**src/rtl/cu_pkg.sv**
```systemverilog
// Shared types and defaults for the control-unit stage sequencer.
package cu_pkg;

    localparam logic [31:0] DEFAULT_RESET_PC = 32'h0000_0000;
    localparam int          DEFAULT_PC_LIMIT = 512;
    localparam int          DEFAULT_TIMEOUT  = 64;

    typedef enum logic [2:0] {
        ST_IDLE    = 3'd0,
        ST_FETCH   = 3'd1,
        ST_DECODE  = 3'd2,
        ST_EXECUTE = 3'd3,
        ST_MEM     = 3'd4,
        ST_WB      = 3'd5,
        ST_HALT    = 3'd6
    } cuStage_e;

    typedef enum logic [2:0] {
        HC_NONE     = 3'd0,
        HC_INVALID  = 3'd1,
        HC_ALU_ERR  = 3'd2,
        HC_SYSTEM   = 3'd3,
        HC_PC_FAULT = 3'd4,
        HC_TIMEOUT  = 3'd5
    } haltCause_e;

    // A fetch address is usable only if word aligned and below the limit.
    function automatic logic pcFetchable(input logic [31:0] pc, input logic [31:0] limit);
        return (pc < limit) && (pc[1:0] == 2'b00);
    endfunction

endpackage

```
**src/rtl/cu_stage_watchdog.sv**
```systemverilog
// Counts cycles spent in one handshaking state; expires on the TIMEOUT-th cycle.
module cu_stage_watchdog
    import cu_pkg::*;
#(
    parameter int TIMEOUT = DEFAULT_TIMEOUT
) (
    input  logic soc_clk,
    input  logic reset,
    input  logic clear_i,
    input  logic enable_i,
    output logic expired_o
);

    localparam int CW = $clog2(TIMEOUT + 1);

    logic [CW-1:0] count_q;
    logic [CW-1:0] count_d;
    logic [CW-1:0] base;

    // clear marks the first cycle of a new state, so that cycle counts from zero.
    always_comb begin
        base      = clear_i ? '0 : count_q;
        count_d   = enable_i ? base + CW'(1) : '0;
        expired_o = enable_i && (base == CW'(TIMEOUT - 1));
    end

    always_ff @(posedge soc_clk) begin
        if (reset) begin
            count_q <= '0;
        end else begin
            count_q <= count_d;
        end
    end

endmodule

```
**src/rtl/cu_stage_sequencer.sv**
```systemverilog
// Multi-cycle FETCH/DECODE/EXECUTE/MEM/WB sequencer owning the PC and retire count.
module cu_stage_sequencer
    import cu_pkg::*;
#(
    parameter logic [31:0] RESET_PC = DEFAULT_RESET_PC,
    parameter int          PC_LIMIT = DEFAULT_PC_LIMIT,
    parameter int          TIMEOUT  = DEFAULT_TIMEOUT
) (
    input  logic        soc_clk,
    input  logic        reset,
    input  logic        poweron_i,
    output logic        fetch_req_o,
    output logic [31:0] fetch_addr_o,
    input  logic        fetch_ack_i,
    input  logic [31:0] fetch_data_i,
    output logic [31:0] ir_o,
    output logic        decode_start_o,
    input  logic        idu_ready_i,
    input  logic        needs_mem_i,
    input  logic        is_system_i,
    input  logic        invalid_instruction_i,
    output logic        alu_start_o,
    input  logic        alu_done_i,
    input  logic        alu_err_i,
    input  logic        branch_taken_i,
    input  logic [31:0] branch_target_i,
    output logic        mem_req_o,
    input  logic        mem_ack_i,
    output logic        wb_en_o,
    output logic [31:0] pc_o,
    output logic [2:0]  stage_o,
    output logic [31:0] retired_o,
    output logic        halted_o,
    output logic [2:0]  halt_cause_o
);

    localparam logic [31:0] PC_LIMIT_W = 32'(PC_LIMIT);

    cuStage_e    stage_q;
    haltCause_e  haltCause_q;
    logic        halted_q;
    logic [31:0] pc_q;
    logic [31:0] ir_q;
    logic [31:0] retired_q;
    logic [31:0] nextPc_q;
    logic [31:0] nextPc_d;
    logic        needsMem_q;
    logic        fetchReq_q;
    logic        memReq_q;
    logic        decodeStart_q;
    logic        aluStart_q;
    logic        wbEn_q;
    logic        stageEntry_q;

    logic        wdEnable;
    logic        wdExpired;
    logic        faultValid;
    haltCause_e  faultCause;

    assign wdEnable = (stage_q == ST_FETCH) || (stage_q == ST_DECODE) ||
                      (stage_q == ST_EXECUTE) || (stage_q == ST_MEM);

    cu_stage_watchdog #(
        .TIMEOUT (TIMEOUT)
    ) u_watchdog (
        .soc_clk   (soc_clk),
        .reset     (reset),
        .clear_i   (stageEntry_q),
        .enable_i  (wdEnable),
        .expired_o (wdExpired)
    );

    assign nextPc_d = branch_taken_i ? branch_target_i : pc_q + 32'd4;

    // Halt conditions per state, errors ahead of the watchdog ahead of handshakes.
    always_comb begin
        faultValid = 1'b0;
        faultCause = HC_NONE;
        case (stage_q)
            ST_FETCH: begin
                if (!pcFetchable(pc_q, PC_LIMIT_W)) begin
                    faultValid = 1'b1;
                    faultCause = HC_PC_FAULT;
                end else if (wdExpired) begin
                    faultValid = 1'b1;
                    faultCause = HC_TIMEOUT;
                end
            end
            ST_DECODE: begin
                if (invalid_instruction_i) begin
                    faultValid = 1'b1;
                    faultCause = HC_INVALID;
                end else if (wdExpired) begin
                    faultValid = 1'b1;
                    faultCause = HC_TIMEOUT;
                end else if (idu_ready_i && !stageEntry_q && is_system_i) begin
                    faultValid = 1'b1;
                    faultCause = HC_SYSTEM;
                end
            end
            ST_EXECUTE: begin
                if (alu_err_i) begin
                    faultValid = 1'b1;
                    faultCause = HC_ALU_ERR;
                end else if (wdExpired) begin
                    faultValid = 1'b1;
                    faultCause = HC_TIMEOUT;
                end
            end
            ST_MEM: begin
                if (wdExpired) begin
                    faultValid = 1'b1;
                    faultCause = HC_TIMEOUT;
                end
            end
            default: begin
                faultValid = 1'b0;
                faultCause = HC_NONE;
            end
        endcase
    end

    // Request lines are set on the edge entering their state so every output stays registered.
    always_ff @(posedge soc_clk) begin
        if (reset) begin
            stage_q       <= ST_IDLE;
            haltCause_q   <= HC_NONE;
            halted_q      <= 1'b0;
            pc_q          <= RESET_PC;
            ir_q          <= '0;
            retired_q     <= '0;
            nextPc_q      <= RESET_PC;
            needsMem_q    <= 1'b0;
            fetchReq_q    <= 1'b0;
            memReq_q      <= 1'b0;
            decodeStart_q <= 1'b0;
            aluStart_q    <= 1'b0;
            wbEn_q        <= 1'b0;
            stageEntry_q  <= 1'b0;
        end else begin
            decodeStart_q <= 1'b0;
            aluStart_q    <= 1'b0;
            wbEn_q        <= 1'b0;
            stageEntry_q  <= 1'b0;
            if (faultValid) begin
                stage_q      <= ST_HALT;
                halted_q     <= 1'b1;
                haltCause_q  <= faultCause;
                fetchReq_q   <= 1'b0;
                memReq_q     <= 1'b0;
                stageEntry_q <= 1'b1;
            end else begin
                case (stage_q)
                    ST_IDLE: begin
                        if (poweron_i) begin
                            stage_q      <= ST_FETCH;
                            fetchReq_q   <= pcFetchable(pc_q, PC_LIMIT_W);
                            stageEntry_q <= 1'b1;
                        end
                    end
                    ST_FETCH: begin
                        if (fetchReq_q && fetch_ack_i) begin
                            ir_q          <= fetch_data_i;
                            fetchReq_q    <= 1'b0;
                            stage_q       <= ST_DECODE;
                            decodeStart_q <= 1'b1;
                            stageEntry_q  <= 1'b1;
                        end
                    end
                    ST_DECODE: begin
                        if (idu_ready_i && !stageEntry_q) begin
                            needsMem_q   <= needs_mem_i;
                            stage_q      <= ST_EXECUTE;
                            aluStart_q   <= 1'b1;
                            stageEntry_q <= 1'b1;
                        end
                    end
                    ST_EXECUTE: begin
                        if (alu_done_i && !stageEntry_q) begin
                            nextPc_q     <= nextPc_d;
                            stageEntry_q <= 1'b1;
                            if (needsMem_q) begin
                                stage_q  <= ST_MEM;
                                memReq_q <= 1'b1;
                            end else begin
                                stage_q  <= ST_WB;
                                wbEn_q   <= 1'b1;
                            end
                        end
                    end
                    ST_MEM: begin
                        if (mem_ack_i) begin
                            memReq_q     <= 1'b0;
                            stage_q      <= ST_WB;
                            wbEn_q       <= 1'b1;
                            stageEntry_q <= 1'b1;
                        end
                    end
                    ST_WB: begin
                        pc_q         <= nextPc_q;
                        retired_q    <= retired_q + 32'd1;
                        stageEntry_q <= 1'b1;
                        if (poweron_i) begin
                            stage_q    <= ST_FETCH;
                            fetchReq_q <= pcFetchable(nextPc_q, PC_LIMIT_W);
                        end else begin
                            stage_q    <= ST_IDLE;
                        end
                    end
                    ST_HALT: begin
                        stage_q <= ST_HALT;
                    end
                    default: begin
                        stage_q <= ST_IDLE;
                    end
                endcase
            end
        end
    end

    assign fetch_req_o    = fetchReq_q;
    assign fetch_addr_o   = pc_q;
    assign ir_o           = ir_q;
    assign decode_start_o = decodeStart_q;
    assign alu_start_o    = aluStart_q;
    assign mem_req_o      = memReq_q;
    assign wb_en_o        = wbEn_q;
    assign pc_o           = pc_q;
    assign stage_o        = stage_q;
    assign retired_o      = retired_q;
    assign halted_o       = halted_q;
    assign halt_cause_o   = haltCause_q;

endmodule

```
**config.mk**
```make
export PLATFORM = ihp-sg13g2
export DESIGN_NAME = cu_stage_sequencer
export DESIGN_NICKNAME = d
export VERILOG_FILES = /design/src/rtl/cu_pkg.sv /design/src/rtl/cu_stage_watchdog.sv /design/src/rtl/cu_stage_sequencer.sv
export SDC_FILE = /design/constraint.sdc
export NUM_CORES = 1
export LEC_CHECK = 0
export BUFFER_PORTS_ARGS = -buffer_cell sg13g2_buf_2
export CORE_UTILIZATION = 49
export CTS_CLUSTER_DIAMETER = 40
export DETAILED_ROUTE_END_ITERATION = 16
export GPL_TIMING_DRIVEN = 0
export PLACE_DENSITY = 0.8
export SYNTH_ARGS = -nofsm -noshare
export SYNTH_HDL_FRONTEND = slang
export SYNTH_SLANG_ARGS = --single-unit
```
**constraint.sdc**
```tcl
create_clock -name soc_clk -period 1.6 [get_ports soc_clk]
set_clock_uncertainty 0.05 [all_clocks]
set_input_delay 0.08 -clock soc_clk [delete_from_list [all_inputs] [get_ports soc_clk]]
set_output_delay 0.08 -clock soc_clk [all_outputs]
set_load 0.02 [all_outputs]
```
==> results of run 1 <==
## sequential cells by signal (all words and copies together) (netlist names)
register and count:
alu_start_o 1, decode_start_o 1, fetch_addr_o 32, fetch_req_o 1, halt_cause_o 3, halted_o 1, ir_o 32, mem_req_o 1
needsMem_q 1, nextPc_q 32, retired_o 32, stageEntry_q 1, stage_o 3, u_watchdog.count_q 7, wb_en_o 1
## routing by layer
metal	vias up	track usage [%]
Metal5	-	0
Metal1	4249	-
Metal3	536	18.31
Metal2	4292	32.16
Metal4	6	1.576
## worst max-delay path, stage by stage, from the launching register on
cell and delay (ns):
dfrbpq_2 0.24, nor4_2 0.17, nand4_1 0.23, buf_2 0.15
or3_1 0.18, nor2b_2 0.10, buf_8 0.11, buf_16 0.08
buf_16 0.07, buf_16 0.07, nand2_2 0.05, a21oi_1 0.13
## where the power goes
| part | switching, mW | internal (mW) | total [mW] |
|---|---|---|---|
| clock network | 1.38 | 2.98 | 4.36 |
| logic | 0.733 | 0.713 | 1.45 |
| registers | 0.0756 | 5.24 | 5.31 |
## repair_timing
item                                   CTS  global route
gates resized for setup                 86           129
setup endpoints to repair              109           112
hold buffers                            71             0
pin swaps                               25            77
setup buffers                           50            36
endpoints found under the hold margin   73             0
## area by class of cell
cell class / count / area (um2) / area share, %
sequential: 149 / 7325 / 32.71
tie: 149 / 1081 / 4.829
timing repair buffer: 412 / 4699 / 20.99
clock buffer: 49 / 1504 / 6.717
inverter: 18 / 97.98 / 0.4376
multi-input combinational: 653 / 6612 / 29.53
clock inverter: 11 / 59.88 / 0.2674
buffer: 87 / 1012 / 4.522
## worst max path at each step
stage,start,endpoint,slack [ns]
global route,fetch_addr_o[30]$_SDFFE_PP0P_,fetch_req_o$_SDFFE_PP0P_,-0.29
global placement,fetch_addr_o[24]$_SDFFE_PP0P_,ir_o[8]$_SDFFE_PP0P_,-0.30
finish,fetch_addr_o[30]$_SDFFE_PP0P_,ir_o[17]$_SDFFE_PP0P_,-0.20
detailed placement,stage_o[1]$_SDFFE_PP0P_,nextPc_q[4]$_SDFFE_PP0P_,-0.64
floorplan,stage_o[0]$_SDFFE_PP0P_,retired_o[30]$_SDFFE_PP0P_,0.001
CTS,stage_o[2]$_SDFFE_PP0P_,retired_o[30]$_SDFFE_PP0P_,-0.10
## stage by stage
stage | instance area (um2) | TNS [ns] | std cells
2_1_floorplan | 15450 | 0 | 1067
3_3_place_gp | 17390 | -13.61 | 1281
3_5_place_dp | 17730 | -40.56 | 1327
4_1_cts | 21210 | -0.3818 | 1500
5_1_grt | 22390 | -10.78 | 1528
6_report | 22390 | -5.675 | 1528
## cell families (layout without fill, tap and decap cells)
| family | count (synthesis) | after routing | synth area share [%] |
|---|---|---|---|
| DFF | 149 | 149 | 50.76 |
| muxes | 3 | 3 | 0.3786 |
| buffers and inverters | 116 | 577 | 6.183 |
| and+or+nand+nor | 414 | 414 | 24.71 |
| xor gates and xnor gates | 66 | 66 | 6.663 |
| AOI/OAI and AO/OA | 170 | 170 | 11.25 |
| other | 1 | 149 | 0.05047 |
## synth_stat cells
library cell,n,area share [%]
nor3_2,1,0.11
buf_8,2,0.33
buf_4,2,0.20
nor4_1,14,1.1
nand3_1,30,1.9
xnor2_1,26,2.6
nand4_1,17,1.3
or3_1,2,0.18
or2_1,2,0.13
a221oi_1,7,0.71
xor2_1,40,4.0
a22oi_1,3,0.23
dfrbpq_1,149,51
a21o_1,9,0.79
nor2_1,67,3.4
nand3b_1,1,0.088
nor2b_1,10,0.63
nand2_1,177,8.9
buf_1,76,3.8
nor3_1,13,0.82
and4_1,12,1.2
inv_1,18,0.68
a21oi_1,111,7.0
or4_1,2,0.20
mux2_1,3,0.38
and3_1,14,1.2
tiehi,1,0.050
and2_1,12,0.76
o21ai_1,40,2.5
buf_2,18,1.1
nand2b_1,37,2.3
nor4_2,3,0.45
==> metrics.csv, run 1 <==
metric,value,unit
core,28420,um2
peakVddDrop,8.320,mV
dr_wl_metal3,17700,um
via_count,9083,
pin_count,216,
reg2regPathDepth,11,
setup_violations,53,
drive_gt1_share,27.75,%
hold_slack,0.08423,ns
r2r-end,ir_o[17]$_SDFFE_PP0P_,
slew_headroom,87.03,%
start_util,50.59,%
gp_congestion,0.5586,
status,"complete, but fails checks",
cts_tree,done,
post-route-period-util,112.8,%
diodes,0,
hpwl,28520,um
violations,"max-fanout violations, negative setup slack",
fmax,0.5543,GHz
ys_ff_latch,149,
mostFrequentLayoutCell,buf_2,
ys_seq_area_share,50.76,%
min_period,1.804,ns
rsz0062_at_grt,yes,
mostFrequentLayoutCells,"buf_2, buf_1, tiehi",
drv_fanout,1,
crit_path_end_kind,register,
crit_fanout,8,
row_count,44,
timing.rr.start,fetch_addr_o[30]$_SDFFE_PP0P_,
io_buffer_count,214,
die_area,42560,um2
drt_pre_antenna_iters,5,
drc,0,
path_class,register to register,
cts-root-buf,buf_8,
yosysWarnings,1,
drtIter0Drc,807,
clk_pin_slew,0.03,ns
syn_inst,919,
wl_metal2,23000,um
power.density,496.5,nW/um2
syn-mean-instance-area,15.65,um2
vias_per_cell,5.944,
die_h,206.3,um
min_from,reset,
nets,1595,
syn2layout_area_growth,55.72,%
grt_pass1_vias,8477,
antenna_found_initial,0,
worst_slack,-0.2042,ns
synth.distinct_cells,32,
hold_class,primary input to register,
grt_pass1_wl,60940,um
ant_nets,0,
drv_slew,0,
pre_cts_slack,-0.6368,ns
cp.arrival,1.97,ns
r2r_slack,-0.20,ns
finalHoldViolations,0,
cp_data_required_time,1.76,ns
hold_depth,4,
die_w,206.3,um
taps,0,
leakagePower,597.5,nW
insertion_delay,0.37,ns
wl_per_cell,29.52,um
cap_violations,0,
tightest_slew,0.3252,ns
hold-path-endpoint,nextPc_q[21]$_SDFFE_PP0P_,
numCtsBuffers,49,
routed.top_layer,Metal5,
grt-ovfl-total,0,
grt_usage,12.60,%
startpoint_type,register,
cts_buffer_depth,3,
clock-sinks,149,
n_fill_cell,1030,
mappedNetlistArea,14380,um2
p_total,11.12,mW
htree_levels,5,
grt_max_degree,17,
drt-total-wl,45100,um
fin_util,78.79,%
metal4WireLength,4358,um
No activity file was read; power rests on OpenSTA's default activity.
==> run 2, diff against run 1 <==
--- a/config.mk
+++ b/config.mk
@@ -11,6 +11,7 @@
 export DETAILED_ROUTE_END_ITERATION = 16
 export GPL_TIMING_DRIVEN = 0
 export PLACE_DENSITY = 0.8
+export RECOVER_POWER = 50
 export SYNTH_ARGS = -nofsm -noshare
 export SYNTH_HDL_FRONTEND = slang
 export SYNTH_SLANG_ARGS = --single-unit
==> run 2 against run 1 <==
  * Critical path type unchanged
  * Utilization is 0.40 points lower
  * Sequential share of layout area is 0.17 points higher
  * The run still ends with max-fanout violations, negative setup slack unresolved
  * Sequential power is essentially flat
  * Register-to-register slack is essentially flat
  * Hold slack worse by 0.0084 ns
  * Global-route usage unchanged
  * Via count shrank 0.73%
==> metrics.csv, run 2 (synthesized netlist as in run 1, its figures left out) <==
metric,value,unit,change
hold_slack,0.07584,ns,was 0.08423 ns
die_h,206.3,um,unchanged
clk_pin_slew,0.03,ns,about the same
mostFrequentLayoutCell,buf_1,,was buf_2
fmax,0.5505,GHz,was 0.5543 GHz
insertion_delay,0.37,ns,about the same
grt_max_degree,17,,unchanged
antenna_found_initial,0,,unchanged
rsz0062_at_grt,yes,,unchanged
grt-ovfl-total,0,,unchanged
violations,"max-fanout violations, negative setup slack",,unchanged
crit_fanout,8,,unchanged
drive_gt1_share,23.69,%,was 27.75%
core,28420,um2,unchanged
numCtsBuffers,49,,unchanged
swShare,19.61,%,was 19.64%
slew_headroom,86.71,%,was 87.03%
grt_pass1_wl,60940,um,unchanged
cpLargestDelayFamily,simple AND/OR/NAND/NOR gates,,unchanged
die_w,206.3,um,unchanged
startpoint_type,register,,unchanged
cts_buffer_depth,3,,unchanged
nets,1595,,unchanged
switching_power,2.175,mW,was 2.184 mW
ant_nets,0,,unchanged
cts-root-buf,buf_8,,unchanged
clock-sinks,149,,unchanged
pre_cts_slack,-0.6368,ns,unchanged
pin_count,216,,unchanged
power.density,497.9,nW/um2,was 496.5 nW/um2
vias_per_cell,5.901,,was 5.944
tightest_slew,0.3332,ns,was 0.3252 ns
drv_slew,0,,unchanged
peakVddDrop,8.318,mV,was 8.320 mV
hold_class,primary input to register,,unchanged
dpl.cell_count,1327,,unchanged
drtIter0Drc,777,,was 807
cp_data_required_time,1.76,ns,about the same
fin_cells,1528,,unchanged
path_buf_inv,5,,unchanged
p_total,11.09,mW,was 11.12 mW
diodes,0,,unchanged
min_period,1.817,ns,was 1.804 ns
status,"complete, but fails checks",,unchanged
pwr-share-seq,47.9,%,was 47.8%
syn2layout_area_growth,54.94,%,was 55.72%
n_fill_cell,1070,,was 1030
post-route-period-util,113.5,%,was 112.8%
die_area,42560,um2,unchanged
cp.arrival,1.98,ns,was 1.97 ns
p_int,8.917,mW,was 8.933 mW
drt_pre_antenna_iters,5,,unchanged
worst_slack,-0.2165,ns,was -0.2042 ns
grt_pass1_vias,8477,,unchanged
cap_violations,0,,unchanged
row_count,44,,unchanged
clockPowerShare,39.2,%,about the same
crit_top_cell,buf_16,,unchanged
drt-total-wl,45090,um,was 45100 um
hpwl,28520,um,unchanged
cp_slowest_cell,nand4_1,,was dfrbpq_2
leakagePower,593.6,nW,was 597.5 nW
drv_fanout,1,,unchanged
drc,0,,unchanged
comb_power_share,12.9,%,was 13.0%
crit_path_end_kind,register,,unchanged
seqCellArea,7325,um2,unchanged
multi_input_area,6612,um2,unchanged
taps,0,,unchanged
io_buffer_count,214,,unchanged
path_class,register to register,,unchanged
setup_violations,50,,was 53
cts_tree,done,,unchanged
slowest_delay,0.23,ns,was 0.24 ns
finalHoldViolations,0,,unchanged
wl_per_cell,29.51,um,was 29.52 um
start_util,50.59,%,unchanged
htree_levels,5,,unchanged
mostFrequentLayoutCells,"buf_1, buf_2, tiehi",,"was buf_2, buf_1, tiehi"
gp_congestion,0.5586,,unchanged
grt_usage,12.60,%,unchanged
crit_chain,nor4_2 > nand4_1 > buf_2 > or3_1 > nor2b_2 > buf_8 > buf_16 > buf_16 > buf_16 > nand2_2 > a21oi_1,,unchanged
via_count,9017,,was 9083
run 2: stage by stage:
stage | utilization (%) | cell area, um2 | setup TNS (ns)
after floorplan | - | 15450 | 0
final | 78.39 | 22280 | -5.945
after global routing | 78.39 | 22280 | -10.78
after detailed placement | 62.38 | 17730 | -40.56
after CTS | 74.62 | 21210 | -0.3818
after global placement | 61.20 | 17390 | -13.61
run 2: layout make-up:
cell class              count  area share (%)
flip-flops and latches    149           32.88
inverters                  18          0.4398
clock buffers              49           6.751
plain buffers              87           4.544
multi-input cells         653           29.68
tie cells                 149           4.854
clock inverters            11          0.2688
repair buffers            412           20.59
run 2: worst paths after layout:
| path | startpoint | to | slack, ns | cells past startpoint |
|---|---|---|---|---|
| max | fetch_addr_o[31]$_SDFFE_PP0P_ | ir_o[17]$_SDFFE_PP0P_ | -0.22 | 11 |
| min | reset | nextPc_q[27]$_SDFFE_PP0P_ | 0.08 | 4 |
| max reg2reg | fetch_addr_o[31]$_SDFFE_PP0P_ | ir_o[17]$_SDFFE_PP0P_ | -0.22 | 11 |
| min reg2reg | ir_o[6]$_SDFFE_PP0P_ | ir_o[6]$_SDFFE_PP0P_ | 0.25 | 2 |
run 2: power groups by stage:
stage          clock [mW]  sequential, mW  combinational (mW)
2_1_floorplan           0            5.38               0.515
3_3_place_gp            0            5.33               0.848
3_5_place_dp            0            5.34               0.908
4_1_cts              4.32            5.31                1.15
5_1_grt              4.55            5.32                1.51
6_report             4.35            5.31                1.43
run 2: what timing repair did:
item,4_1_cts,5_1_grt
gates resized for setup,86,129
hold buffers,71,0
endpoints found under the setup margin,109,112
hold endpoints to repair,73,0
setup buffers,50,36
pin swaps,25,77
run 2: worst min-delay path: cells and delay by family:
kind                   cells  cell delay, ns
and+or+nand+nor            2            0.21
buffers and inverters      1            0.10
AOI/OAI and AO/OA          1            0.07
run 2: metal layers:
layer   up-vias  wire, um  GRT usage, %
Metal3      550     17490         18.31
Metal4       16      4476         1.576
Metal2     4211     22960         32.16
Metal1     4240         -             -
Metal5        -       160             0
==> run 3, diff against run 2 <==
--- a/config.mk
+++ b/config.mk
@@ -6,11 +6,11 @@
 export NUM_CORES = 1
 export LEC_CHECK = 0
 export BUFFER_PORTS_ARGS = -buffer_cell sg13g2_buf_2
-export CORE_UTILIZATION = 49
+export CORE_UTILIZATION = 50
 export CTS_CLUSTER_DIAMETER = 40
 export DETAILED_ROUTE_END_ITERATION = 16
 export GPL_TIMING_DRIVEN = 0
-export PLACE_DENSITY = 0.8
+export PLACE_DENSITY = 0.78
 export RECOVER_POWER = 50
 export SYNTH_ARGS = -nofsm -noshare
 export SYNTH_HDL_FRONTEND = slang
==> constraint.sdc (replaced) <==
create_clock -name soc_clk -period 2.05 [get_ports soc_clk]
set_clock_uncertainty 0.05 [all_clocks]
set_input_delay 0 -clock soc_clk [delete_from_list [all_inputs] [get_ports soc_clk]]
set_output_delay 0 -clock soc_clk [all_outputs]
set_load 0.02 [all_outputs]
==> run 3 against run 2 <==
  * The run ends with max-fanout violations unresolved
  * Sequential power down 22%
  * Global-route usage down 0.44 points
  * Final area down 8.3%
==> metrics.csv, run 3 (synthesized netlist as in run 1, its figures left out) <==
metric,value,unit,change
mostFrequentLayoutCell,buf_1,,unchanged
insertion_delay,0.37,ns,about the same
start_util,51.17,%,was 50.59%
crit_path_end_kind,register,,unchanged
hold_class,primary input to register,,unchanged
die_w,204.6,um,was 206.3 um
place_area,17730,um2,unchanged
post-route-period-util,94.57,%,was 113.5%
clock-sinks,149,,unchanged
peakVddDrop,17.84,mV,was 8.318 mV
cp_data_required_time,2.25,ns,was 1.76 ns
pre_cts_slack,-0.1930,ns,was -0.6368 ns
drv_fanout,1,,unchanged
startpoint_type,register,,unchanged
numCtsBuffers,49,,unchanged
slew_headroom,86.37,%,was 86.71%
drt_pre_antenna_iters,5,,unchanged
core,28100,um2,was 28420 um2
cts_tree,done,,unchanged
path_buf_inv,6,,was 5
pin_count,216,,unchanged
crit_fanout,8,,unchanged
drt-total-wl,38690,um,was 45090 um
diodes,0,,unchanged
cp_slowest_cell,nor4_2,,was nand4_1
p_total,8.345,mW,was 11.09 mW
wl_per_cell,26.28,um,was 29.51 um
status,"complete, but fails checks",,unchanged
min_period,1.939,ns,was 1.817 ns
drv_slew,0,,unchanged
drive_gt1_share,11.48,%,was 23.69%
clk_pin_slew,0.03,ns,about the same
mostFrequentLayoutCells,"buf_1, nand2_1, dfrbpq_1, tiehi, a21oi_1",,"was buf_1, buf_2, tiehi"
grt_usage,12.16,%,was 12.60%
die_area,41850,um2,was 42560 um2
grt_pass1_wl,57670,um,was 60940 um
finalHoldViolations,0,,unchanged
cpLargestDelayFamily,simple AND/OR/NAND/NOR gates,,unchanged
vias_per_cell,5.584,,was 5.901
grt_pass1_vias,8084,,was 8477
ant_nets,0,,unchanged
drc,0,,unchanged
path_class,register to register,,unchanged
cts-root-buf,buf_8,,unchanged
htree_levels,5,,unchanged
io_buffer_count,214,,unchanged
via_count,8220,,was 9017
nets,1539,,was 1595
die_h,204.6,um,was 206.3 um
fin_area,20420,um2,was 22280 um2
leakagePower,608.5,nW,was 593.6 nW
crit_top_cell,buf_2,,was buf_16
antenna_found_initial,0,,unchanged
drtIter0Drc,498,,was 777
worst_slack,0.1112,ns,was -0.2165 ns
fin_util,72.68,%,was 78.39%
fmax,0.5158,GHz,was 0.5505 GHz
tightest_slew,0.3418,ns,was 0.3332 ns
row_count,44,,unchanged
power.density,408.6,nW/um2,was 497.9 nW/um2
slowest_delay,0.24,ns,was 0.23 ns
grt_max_degree,17,,unchanged
setup_violations,0,,was 50
gp_congestion,0.5637,,was 0.5586
taps,0,,unchanged
violations,max-fanout violations,,"was max-fanout violations, negative setup slack"
cp.arrival,2.14,ns,was 1.98 ns
grt-ovfl-total,0,,unchanged
rsz0062_at_grt,no,,was yes
cap_violations,0,,unchanged
cts_buffer_depth,3,,unchanged
crit_chain,buf_8 > buf_2 > nand3b_1 > buf_1 > buf_2 > or4_1 > buf_4 > nor4_2 > nand4_1 > buf_2 > or3_1 > a21oi_1,,was nor4_2 > nand4_1 > buf_2 > or3_1 > nor2b_2 > buf_8 > buf_16 > buf_16 > buf_16 > nand2_2 > a21oi_1
hpwl,28420,um,was 28520 um
syn2layout_area_growth,42.04,%,was 54.94%
run 3: cell count changes in the layout (fill, tap and decap cells not counted), sizes merged:
cell         before  now
buf             477  414
dlygate4sd3      71   78
run 3: worst min-delay path, delay by kind of cell:
kind | cells | cell delay (ns)
buffers and inverters | 2 | 0.18
AOI/OAI and AO/OA | 3 | 0.25
run 3: power breakdown:
group | internal [mW] | total, mW | switching [mW]
Combinational | 0.362 | 0.825 | 0.463
Clock | 2.33 | 3.38 | 1.06
Sequential | 4.08 | 4.14 | 0.0521
run 3: layout make-up:
type                    instances  area [um2]
flip-flops and latches        149        7299
fillers                      1362        7677
clock inverters                11       59.88
repair buffers                346        3382
multi-input cells             653        6223
inverters                      18       97.98
clock buffers                  49        1504
tie cells                     149        1081
plain buffers                  97       776.6
run 3: metal layers:
layer	up-vias	global-route usage (%)	wire [um]
Metal1	4120	-	-
Metal3	311	17.91	16190
Metal4	2	0.8819	2646
Metal2	3787	31.44	19840
Metal5	-	0	1
run 3: final timing paths:
kind | from | endpoint | slack [ns] | cells past startpoint
worst min register to register | nextPc_q[7]$_SDFFE_PP0P_ | fetch_addr_o[7]$_SDFFE_PP0P_ | 0.24 | 2
worst max-delay path | stage_o[2]$_SDFFE_PP0P_ | retired_o[30]$_SDFFE_PP0P_ | 0.11 | 12
worst min-delay path | branch_taken_i | nextPc_q[15]$_SDFFE_PP0P_ | 0.04 | 5
worst max register to register | stage_o[2]$_SDFFE_PP0P_ | retired_o[30]$_SDFFE_PP0P_ | 0.11 | 12
run 3: per-stage QoR:
stage	hold slack (ns)	setup TNS, ns	std cells
6_report	0.03527	0	1472
3_3_place_gp	0.1205	0	1281
2_1_floorplan	0.05576	0	1067
3_5_place_dp	0.1240	-5.288	1327
4_1_cts	0.01427	0	1469
5_1_grt	0.03519	0	1472
run 3: what timing repair did:
action / 4_1_cts / 5_1_grt
hold buffers: 78 / 0
hold endpoints to repair: 79 / 0
resized for setup: 6 / 13
endpoints found under the setup margin: 47 / 58
pin swaps: 3 / 4
setup buffers: 4 / 4
